$ cat config.mk
export PLATFORM = ihp-sg13g2
export DESIGN_NAME = button_conditioner
export DESIGN_NICKNAME = d
export VERILOG_FILES = /design/src/rtl/button_conditioner.sv
export SDC_FILE = /design/constraint.sdc
export NUM_CORES = 1
export LEC_CHECK = 0
export BUFFER_PORTS_ARGS = -buffer_cell sg13g2_buf_2
export CAP_MARGIN = 15
export CORE_MARGIN = 17
export CORE_UTILIZATION = 55
export DETAILED_ROUTE_END_ITERATION = 10
export PLACE_DENSITY_LB_ADDON = 0.12
export SLEW_MARGIN = 20
export SYNTH_ARGS = -nofsm -noshare
export SYNTH_HDL_FRONTEND = slang
export SYNTH_SLANG_ARGS = --single-unit
$ cat constraint.sdc
create_clock -name sysClk -period 1.3 [get_ports sysClk]
set_input_delay 0.39 -clock sysClk [delete_from_list [all_inputs] [get_ports sysClk]]
set_output_delay 0.39 -clock sysClk [all_outputs]
set_load 0.02 [all_outputs]
$ cat src/rtl/button_conditioner.sv
// ----------------------------------------------------------------------------
// button_conditioner
//   Conditions the raw confirm/clear push-buttons for the top-level control FSM.
//   Each channel is a synchroniser, then a debounce FSM, then a press pulse.
//   Clear wins over confirm. A button held through reset never produces a pulse.
//
//   Ports
//     sysClk         in   system clock, rising edge
//     iRst_n         in   synchronous active-low reset
//     btn_confirm_i  in   raw confirm button (async, bouncing, active-high)
//     btn_clear_i    in   raw clear button   (async, bouncing, active-high)
//     confirm        out  one-cycle pulse on an accepted confirm press
//     clear          out  one-cycle pulse on an accepted clear press
//     confirm_level  out  debounced confirm level
//     clear_level    out  debounced clear level
// ----------------------------------------------------------------------------

// One debounce channel: synchroniser plus debounce FSM.
// pulse_d_o is the next-cycle press pulse; the top registers it after
// arbitration so the port pulse lands on the same edge the FSM enters HELD.
module button_conditioner_chan #(
   parameter int DEBOUNCE_CYCLES = 1_000_000,
   parameter int CNT_W           = 20,
   parameter int SYNC_STAGES     = 2
) (
   input  logic sysClk,
   input  logic iRst_n,
   input  logic btn_i,
   output logic pulse_d_o,
   output logic level_o
);

   typedef enum logic [2:0] {
      BOOT,
      IDLE,
      PRESS_WAIT,
      HELD,
      RELEASE_WAIT
   } state_t;

   localparam logic [CNT_W-1:0] LAST = CNT_W'(DEBOUNCE_CYCLES - 1);

   logic [SYNC_STAGES-1:0] sync_q, sync_d;
   logic [CNT_W-1:0]       cnt_q, cnt_d;
   state_t                 state_q, state_d;
   logic                   s;

   assign sync_d = {sync_q[SYNC_STAGES-2:0], btn_i};
   assign s      = sync_q[SYNC_STAGES-1];

   always_ff @(posedge sysClk) begin
      if (!iRst_n) begin
         sync_q  <= '0;
         cnt_q   <= '0;
         state_q <= BOOT;
      end else begin
         sync_q  <= sync_d;
         cnt_q   <= cnt_d;
         state_q <= state_d;
      end
   end

   always_comb begin
      state_d   = state_q;
      cnt_d     = cnt_q;
      pulse_d_o = 1'b0;
      case (state_q)
         // Arm only after a full debounce window of stable low, so a
         // button held through reset must be released first.
         BOOT: begin
            if (s) begin
               cnt_d = '0;
            end else if (cnt_q == LAST) begin
               state_d = IDLE;
               cnt_d   = '0;
            end else begin
               cnt_d = cnt_q + CNT_W'(1);
            end
         end
         IDLE: begin
            if (s) begin
               state_d = PRESS_WAIT;
               cnt_d   = '0;
            end
         end
         PRESS_WAIT: begin
            if (!s) begin
               state_d = IDLE;
               cnt_d   = '0;
            end else if (cnt_q == LAST) begin
               state_d   = HELD;
               cnt_d     = '0;
               pulse_d_o = 1'b1;
            end else begin
               cnt_d = cnt_q + CNT_W'(1);
            end
         end
         HELD: begin
            if (!s) begin
               state_d = RELEASE_WAIT;
               cnt_d   = '0;
            end
         end
         RELEASE_WAIT: begin
            if (s) begin
               state_d = HELD;
               cnt_d   = '0;
            end else if (cnt_q == LAST) begin
               state_d = IDLE;
               cnt_d   = '0;
            end else begin
               cnt_d = cnt_q + CNT_W'(1);
            end
         end
         default: begin
            state_d = BOOT;
            cnt_d   = '0;
         end
      endcase
   end

   // Decoded straight from the state register, so still glitch-free.
   assign level_o = (state_q == HELD) || (state_q == RELEASE_WAIT);

endmodule

module button_conditioner #(
   parameter int DEBOUNCE_CYCLES = 1_000_000,
   parameter int CNT_W           = 20,
   parameter int SYNC_STAGES     = 2
) (
   input  logic sysClk,
   input  logic iRst_n,
   input  logic btn_confirm_i,
   input  logic btn_clear_i,
   output logic confirm,
   output logic clear,
   output logic confirm_level,
   output logic clear_level
);

   localparam int NUM_CH = 2;
   localparam int CH_CONF = 0;
   localparam int CH_CLR  = 1;

   logic [NUM_CH-1:0] btn, pulse_d, level;
   logic              confirm_q, confirm_d;
   logic              clear_q, clear_d;

   assign btn[CH_CONF] = btn_confirm_i;
   assign btn[CH_CLR]  = btn_clear_i;

   for (genvar g = 0; g < NUM_CH; g++) begin : g_ch
      button_conditioner_chan #(
         .DEBOUNCE_CYCLES (DEBOUNCE_CYCLES),
         .CNT_W           (CNT_W),
         .SYNC_STAGES     (SYNC_STAGES)
      ) u_chan (
         .sysClk    (sysClk),
         .iRst_n    (iRst_n),
         .btn_i     (btn[g]),
         .pulse_d_o (pulse_d[g]),
         .level_o   (level[g])
      );
   end

   // Confirm is dropped, not deferred, when clear fires on the same edge or
   // clear is already held; the two pulses are therefore mutually exclusive.
   assign clear_d   = pulse_d[CH_CLR];
   assign confirm_d = pulse_d[CH_CONF] & ~pulse_d[CH_CLR] & ~level[CH_CLR];

   always_ff @(posedge sysClk) begin
      if (!iRst_n) begin
         confirm_q <= 1'b0;
         clear_q   <= 1'b0;
      end else begin
         confirm_q <= confirm_d;
         clear_q   <= clear_d;
      end
   end

   assign confirm       = confirm_q;
   assign clear         = clear_q;
   assign confirm_level = level[CH_CONF];
   assign clear_level   = level[CH_CLR];

endmodule

### Word level (Yosys, flattened, before mapping)

Index checks and enable logic that the tools add are counted.

| cells by class | value |
|---|---|
| add/subtract/negate cells | 2 |
| multipliers | 0 |
| div/mod/pow operators | 0 |
| order comparisons | 0 |
| equal/unequal tests | 18 |
| shift-type cells | 0 |
| multiplexer cells | 34 |
| bitwise logic cells | 4 |
| reductions and logical operators | 10 |

Operator list:

| kind | number |
|---|---|
| 20-bit 2-to-1 mux | 10 |
| 20-bit case mux with 4 select lines | 2 |
| 3-bit 2-to-1 mux | 14 |
| 20-bit by 1-bit adder with 20-bit output (second input constant) | 2 |
| 20-bit equality test (second input constant) | 2 |
| 3-bit case mux with 5 select lines | 2 |
| 3-bit by 2-bit equality test with 1-bit output (second input constant) | 4 |
| 2-bit inequality test (second input constant) | 4 |
| 4-bit AND reduction | 2 |
| 3-bit by 1-bit equality test with 1-bit output (second input constant) | 2 |
| 3-bit equality test (second input constant) | 2 |
| 3-bit logical NOT | 2 |
| 1-bit 2-to-1 mux | 6 |
| 3-bit inequality test (second input constant) | 2 |
| 2-bit by 1-bit inequality test with 1-bit output (second input constant) | 2 |
| 2-bit AND reduction | 2 |
| 2-bit OR reduction | 2 |
| 1-bit bitwise AND | 2 |
| 1-bit logical OR | 2 |
| 1-bit NOT | 2 |

| storage, ports and cells | value |
|---|---|
| register bits | 52 |
| bits in latches | 0 |
| RAM bits | 0 |
| memory bits (read-only) | 0 |
| input bits | 4 |
| word-level logic and storage cells | 76 |
| memories kept | 0 |

### Longest topological paths before layout

Gate-level depths: netlist of the first run.

| depth | value |
|---|---|
| depth in word-level cells | 7 |
| gate-level depth with buffers | 7 |

### Hierarchy

A second synthesis of the first run with hierarchy kept.

| unflattened totals | value |
|---|---|
| cell total of the unflattened synthesis | 331 |
| area, all modules | 5379.5 um2 |

By module, submodules not included:

| module | instances | cells each | area each (um2) |
|---|---|---|---|
| button_conditioner_chan (g_ch[1].u_chan) | 1 | 169 | 2714.3 |
| button_conditioner_chan (g_ch[0].u_chan) | 1 | 155 | 2516.5 |
| button_conditioner | 1 | 7 | 148.8 |

### Worst setup path after synthesis of the first run

OpenSTA, ideal clock, no wires.

| timing | value |
|---|---|
| kind | register to register |
| start point | reg g_ch[1].u_chan.cnt_q[11] |
| end point | reg g_ch[1].u_chan.cnt_q[18] |
| setup time | 0.132 ns |
| arrival time | 1.117 ns |
| required time | 1.168 ns |
| path slack | 0.052 ns |
| stages on the path, launching flop included | 6 |
| cell sequence | dfrbpq_1 or4_1 nor4_2 nand4_1 a22oi_1 a22oi_1 |

| between the ends | value |
|---|---|
| word-level cells in the longest chain between the ends | 4 |
| elaborated cells between the ends (all ways) | 6 |
| classes of those cells | 1 x add/sub; 1 x eq/ne; 4 x mux |

RTL lines:

| what | RTL line | source |
|---|---|---|
| start: declaration | 44 | `logic [CNT_W-1:0] cnt_q, cnt_d;` |
| start signal: assignment | 58 | `cnt_q <= cnt_d;` |
| 20-bit by 1-bit adder with 20-bit output / 20-bit equality test (equally long branches) | n/a |  |
| 20-bit 2-to-1 mux * | 73, 90, 108 |  |
| 20-bit 2-to-1 mux, on equally long branches | 87, 71 |  |
| 20-bit case mux with 4 select lines * | 67 | `case (state_q)` |

Every way passes the cells marked *; elsewhere a longest branch is shown, timed or not.
A chain may end at the register's enable or synchronous reset.

### Final worst setup path of the first run

| timing | value |
|---|---|
| start point | reg g_ch[1].u_chan.state_q[1] |
| end point | out clear_level |

| between the ends | value |
|---|---|
| word-level cells in the longest chain between the ends | 2 |
| elaborated cells between the ends (all ways) | 3 |
| classes of those cells | 2 x eq/ne; 1 x reduce/logical |

RTL lines:

| what | RTL line | source |
|---|---|---|
| start: declaration | 45 | `state_t state_q, state_d;` |
| start signal: assignment | 59 | `state_q <= state_d;` |
| 3-bit by 2-bit equality test with 1-bit output / 3-bit equality test (equally long branches) | 123 | `assign level_o = (state_q == HELD) \|\| (state_q == RELEASE_WAIT);` |
| 1-bit logical OR * | 123 |  |
| end: declaration | 139 | `output logic clear_level` |

Marked as above.

==> flow_summary.toml, run 1 <==
[placement]
port_buffers = 7
hpwl_um = 5440
dpl_cell_area_sq_um = 5740
dp_worst_setup_slack_ps = 75.5
place_inst = 398
gp_congestion = 0.438

[timing]
min_period_ps = 1230
skew_ps = 3.21
post-route-period-util_pct = 94.6
fin_tns_setup_ps = 0
setup_ws_ps = 69.8
hold_viol = 0
tightestPinTransition_ps = 256
setup-violations-final = 0
timing.hold.ws_ps = 267
drv_fanout = 0
slew_headroom_pct = 89.8
fmax_mhz = 813
drv_slew = 0

[clock_tree]
cts_buffers = 9
insertion_delay_ps = 230
ctsLongestPathBuffers = 2
cts_tree = "built"
cts_root_buf = "buf_4"
htree_levels = 3
clkSinkCount = 52
cts.clk_slew.worst_paths_ps = 50
hold_buffers = 0

[synthesis]
ys_top_cells_by_area = "dfrbpq_1 (50%), nand4_1 (6.4%), xor2_1 (6.0%), nor2_1 (4.7%), and2_1 (3.4%)"
yosysMostFrequentCell = "dfrbpq_1"
synth-main-ff-cell = "dfrbpq_1"
synth-seq-area-share_pct = 49.8
netlist_instances = 316
yosys_warnings = 1
synth_seq_cells = 52
ys_top_cells_by_count = "dfrbpq_1 (52), nor2_1 (33), nand4_1 (30), xor2_1 (21), nand2_1 (20)"
synth.distinct_cells = 25
synth_top_cell_area_share_pct = 49.8
synth_largest_area_cell = "dfrbpq_1"
avgSynthCellArea_sq_um = 16.2
syn_area_sq_um = 5120

[routing]
drtIter0Drc = 185
ant_nets = 0
dr.pass1.iters = 4
num_vias = 2333
wl_um = 7440
wl_per_cell_um = 17.8
remaining_drc_errors = 0
avgViaCountPerCell = 5.58

[hold_path]
whs_path_depth = 1
hp-class = "flip-flop to flip-flop"

[job]
drv_cap = 0

[grt]
gr-usage-all-layers_pct = 6.15
grt_pass1_wl_um = 12400
grt-ovfl-total = 0
grt_pass1_vias = 2352
antenna_found_initial = 0
grt_max_degree = 9

[critical_path]
worstPathArrival_ps = 840
reg2reg_slack_ps = 110
worstPathMaxFanout = 7
crit_path_start_kind = "flip-flop"
crit_type = "flip-flop to output pin"
endpoint_kind = "output pin"
r2r_cells = 7
worstPathRequired_ps = 910

[layout]
instances_no_fill = 418
final_cell_area_sq_um = 6020
drive_above_1_share_pct = 8.61
n_antenna_cell = 0
post-route-util_pct = 66.3
area_delta_synth_final_pct = 17.6
fin_nets = 420

[floorplan]
dieWidth_um = 130
die_y_um = 130
rows = 25
ioPinCount = 8
tap-cell-count = 0
initial_core_util_pct = 56.4
dieArea_sq_um = 17000
core_sq_um = 9070

[pwr]
ir_drop_mv = 3.68
p_per_area_nw_per_um2 = 484
p_total_mw = 2.91
leakage_nw = 215

[outcome]
outcome = "finished, final reports clean"
[cells in the final DEF, fill, tap and decap left out, drive strengths merged]
master / netlist / layout
a21oi: 17 / 17
a221oi: 2 / 2
a22oi: 3 / 3
and2: 19 / 19
and3: 6 / 6
and4: 6 / 6
buf: 12 / 59
dfrbpq: 52 / 52
inv: 15 / 19
nand2: 20 / 20
nand2b: 9 / 9
nand3: 16 / 16
nand4: 30 / 30
nor2: 33 / 33
nor2b: 5 / 5
nor3: 9 / 9
nor4: 6 / 6
o21ai: 13 / 13
or2: 3 / 3
or3: 6 / 6
or4: 2 / 2
tiehi: 1 / 52
xnor2: 10 / 10
xor2: 21 / 21
[report_power, final]
part | total (mW) | internal [mW] | switching [mW]
combinational | 0.106 | 0.0372 | 0.0692
sequential | 2.20 | 2.19 | 0.0113
clock | 0.607 | 0.265 | 0.342
[flip-flops by register name, indices dropped and copies added, names as in the netlist]
signal	cells
clear	1
confirm	1
g_ch.u_chan.cnt_q	40
g_ch.u_chan.state_q	6
g_ch.u_chan.sync_q	4
[timing repair]
item | 4_1_cts | 5_1_grt
resized for setup | 5 | 14
setup endpoints to repair | 2 | 19
pin swaps | 0 | 7
setup buffers | 0 | 7
[final timing paths]
kind / from / end
worst max register to register: g_ch[1].u_chan.sync_q[1] / g_ch[1].u_chan.cnt_q[4]
worst min-delay path: g_ch[0].u_chan.sync_q[0] / g_ch[0].u_chan.sync_q[1]
worst min register to register: g_ch[0].u_chan.sync_q[0] / g_ch[0].u_chan.sync_q[1]
worst max-delay path: g_ch[1].u_chan.state_q[1] / clear_level
[metal layers]
layer	track usage (%)	routed length (um)
Metal4	0	203
Metal2	16.7	4220
Metal5	0	0
Metal3	8.96	3020
[worst max-delay path, cell delays in order, from the launching register on]
cell	delay [ps]
dfrbpq_2	230
buf_8	90
nor2_2	60
nand2_2	80
nand2_2	70
buf_8	80
[final cells by class]
class / count / area, sq um
inverters: 15 / 81.6
multi-input cells: 236 / 2420
repair buffers: 50 / 432
tie cells: 52 / 377
clock buffers: 9 / 131
clock inverters: 4 / 21.8
flip-flops and latches: 52 / 2550
fillers: 458 / 3060
[cell families after synthesis]
| kind of cell | share of synthesized area, % |
|---|---|
| and+or+nand+nor | 31.5 |
| DFF | 49.8 |
| AOI/OAI and AO/OA | 6.52 |
| xor gates and xnor gates | 8.79 |
| buffers and inverters | 3.30 |
| other | 0.142 |
(Power assumes the default switching activity.)
==> inputs of run 2 (changes only) <==
--- a/config.mk
+++ b/config.mk
@@ -10,6 +10,7 @@
 export CORE_MARGIN = 17
 export CORE_UTILIZATION = 55
 export DETAILED_ROUTE_END_ITERATION = 10
+export GPL_TIMING_DRIVEN = 0
 export PLACE_DENSITY_LB_ADDON = 0.12
 export SLEW_MARGIN = 20
 export SYNTH_ARGS = -nofsm -noshare
==> flow_summary.toml, run 2 (same netlist as run 1, synthesis figures left out) <==
[outcome]
outcome = "finished, final reports clean"

[placement]
port_buffers = 7
hpwl_um = 5600
place_inst = 385
dp_worst_setup_slack_ps = -236
gp_congestion = 0.438
dpl_cell_area_sq_um = 5630

[floorplan]
tap-cell-count = 0
dieWidth_um = 130
dieArea_sq_um = 17000
initial_core_util_pct = 56.4
core_sq_um = 9070
die_y_um = 130
rows = 25
ioPinCount = 8

[critical_path]
crit_start = "g_ch[0].u_chan.state_q[0]"
reg2reg_slack_ps = 80
crit_type = "flip-flop to output pin"
crit_path_start_kind = "flip-flop"
r2r-start = "g_ch[1].u_chan.cnt_q[11]"
r2r_cells = 7
worst_path_max_delay_cell = "dfrbpq_2"
path_cells = "nor2_1, and2_1, a21oi_1, inv_1, buf_2"
worstPathArrival_ps = 830
worstPathMaxFanout = 8
worstPathRequired_ps = 910
slowest_delay_ps = 220
r2r-end = "g_ch[1].u_chan.cnt_q[18]"
endpoint_kind = "output pin"

[hold_path]
whs_path_depth = 1
min_to = "g_ch[0].u_chan.sync_q[1]"
min_from = "g_ch[0].u_chan.sync_q[0]"
hp-class = "flip-flop to flip-flop"

[grt]
grt-ovfl-total = 0
gr-usage-all-layers_pct = 6.50
antenna_found_initial = 0
grt_pass1_vias = 2301
grt_max_degree = 9
grt_pass1_wl_um = 12900

[clock_tree]
cts_tree = "built"
cts.clk_slew.worst_paths_ps = 50
htree_levels = 3
clkSinkCount = 52
insertion_delay_ps = 230
cts_root_buf = "buf_4"
ctsLongestPathBuffers = 2
cts_buffers = 9

[routing]
drtIter0Drc = 214
wl_um = 7950
remaining_drc_errors = 0
route.metal4.wl_um = 325
wl_per_cell_um = 19.3
num_vias = 2397
ant_nets = 0
wl_metal3_um = 3050
dr.pass1.iters = 4
drt-metal2-wl_um = 4580
avgViaCountPerCell = 5.80

[layout]
top_register = "g_ch.u_chan.cnt_q"
reg.largest.list = "g_ch.u_chan.cnt_q (40), g_ch.u_chan.state_q (6), g_ch.u_chan.sync_q (4)"
post-route-util_pct = 67.0
final_cell_area_sq_um = 6070
layout_commonest_cell = "tiehi"
area_delta_synth_final_pct = 18.7
final_cell_mix = "tiehi (52), dfrbpq_1 (43), nor2_1 (32)"
instances_no_fill = 413
largest_reg_flops = 40
drive_above_1_share_pct = 12.8
fin_nets = 415
n_antenna_cell = 0

[timing]
drv_slew = 0
fmax_mhz = 821
setup_ws_ps = 81.3
timing.hold.ws_ps = 265
skew_ps = 2.90
hold_viol = 0
min_period_ps = 1220
slew_headroom_pct = 89.4
setup-violations-final = 0
post-route-period-util_pct = 93.7
drv_fanout = 0
tightestPinTransition_ps = 266
fin_tns_setup_ps = 0

[job]
drv_cap = 0

[pwr]
pwr-share-seq_pct = 75.6
p_per_area_nw_per_um2 = 481
pwr-share-clk_pct = 20.9
internal_power_mw = 2.49
p_total_mw = 2.92
p_sw_mw = 0.429
comb_power_share_pct = 3.5
swShare_pct = 14.7
ir_drop_mv = 6.62
leakage_nw = 217
## run 2: metal layers
layer	part of all wire (%)	global-route usage [%]	vias up
Metal1	-	-	1289
Metal3	38	9.33	70
Metal5	0	0	-
Metal4	4.1	0	0
Metal2	58	17.8	1038
## run 2: layout make-up
type,count,area (sq um)
Tie cell,52,377
Fill cell,439,3000
Clock buffer,9,131
Clock inverter,4,21.8
Inverter,15,81.6
Timing Repair Buffer,37,401
Sequential cell,52,2560
Multi-Input combinational cell,236,2430
Buffer,8,63.5
## run 2: worst max-delay path, delay by kind of cell, from the launching register on
kind	cells	cell delay, ps
DFF	1	220
and+or+nand+nor	2	210
buffers and inverters	2	120
AOI/OAI and AO/OA	1	40
## run 2: worst max-delay path by stage
| stage | depth (start not counted) | slack, ps | end |
|---|---|---|---|
| floorplan | 5 | 50 | g_ch[1].u_chan.cnt_q[18] |
| global placement | 5 | -220 | g_ch[1].u_chan.cnt_q[18] |
| detailed placement | 5 | -240 | g_ch[1].u_chan.cnt_q[18] |
| CTS | 8 | 1 | g_ch[0].u_chan.cnt_q[9] |
| global route | 7 | -7 | g_ch[1].u_chan.cnt_q[18] |
| finish | 5 | 80 | confirm_level |
## run 2: power by group through the flow
stage	registers, mW	logic, mW	clock network, mW
final	2.21	0.102	0.612
after global routing	2.21	0.117	0.701
after CTS	2.20	0.0965	0.638
after detailed placement	2.23	0.0926	0
after global placement	2.23	0.0866	0
after floorplan	2.23	0.0703	0
## run 2: timing repair
item / in CTS / in global routing
endpoints found under the setup margin: 37 / 38
pin swaps: 4 / 12
gates resized for setup: 22 / 21
setup buffers: 6 / 13
gates cloned: 0 / 0
hold buffers: 0 / 0
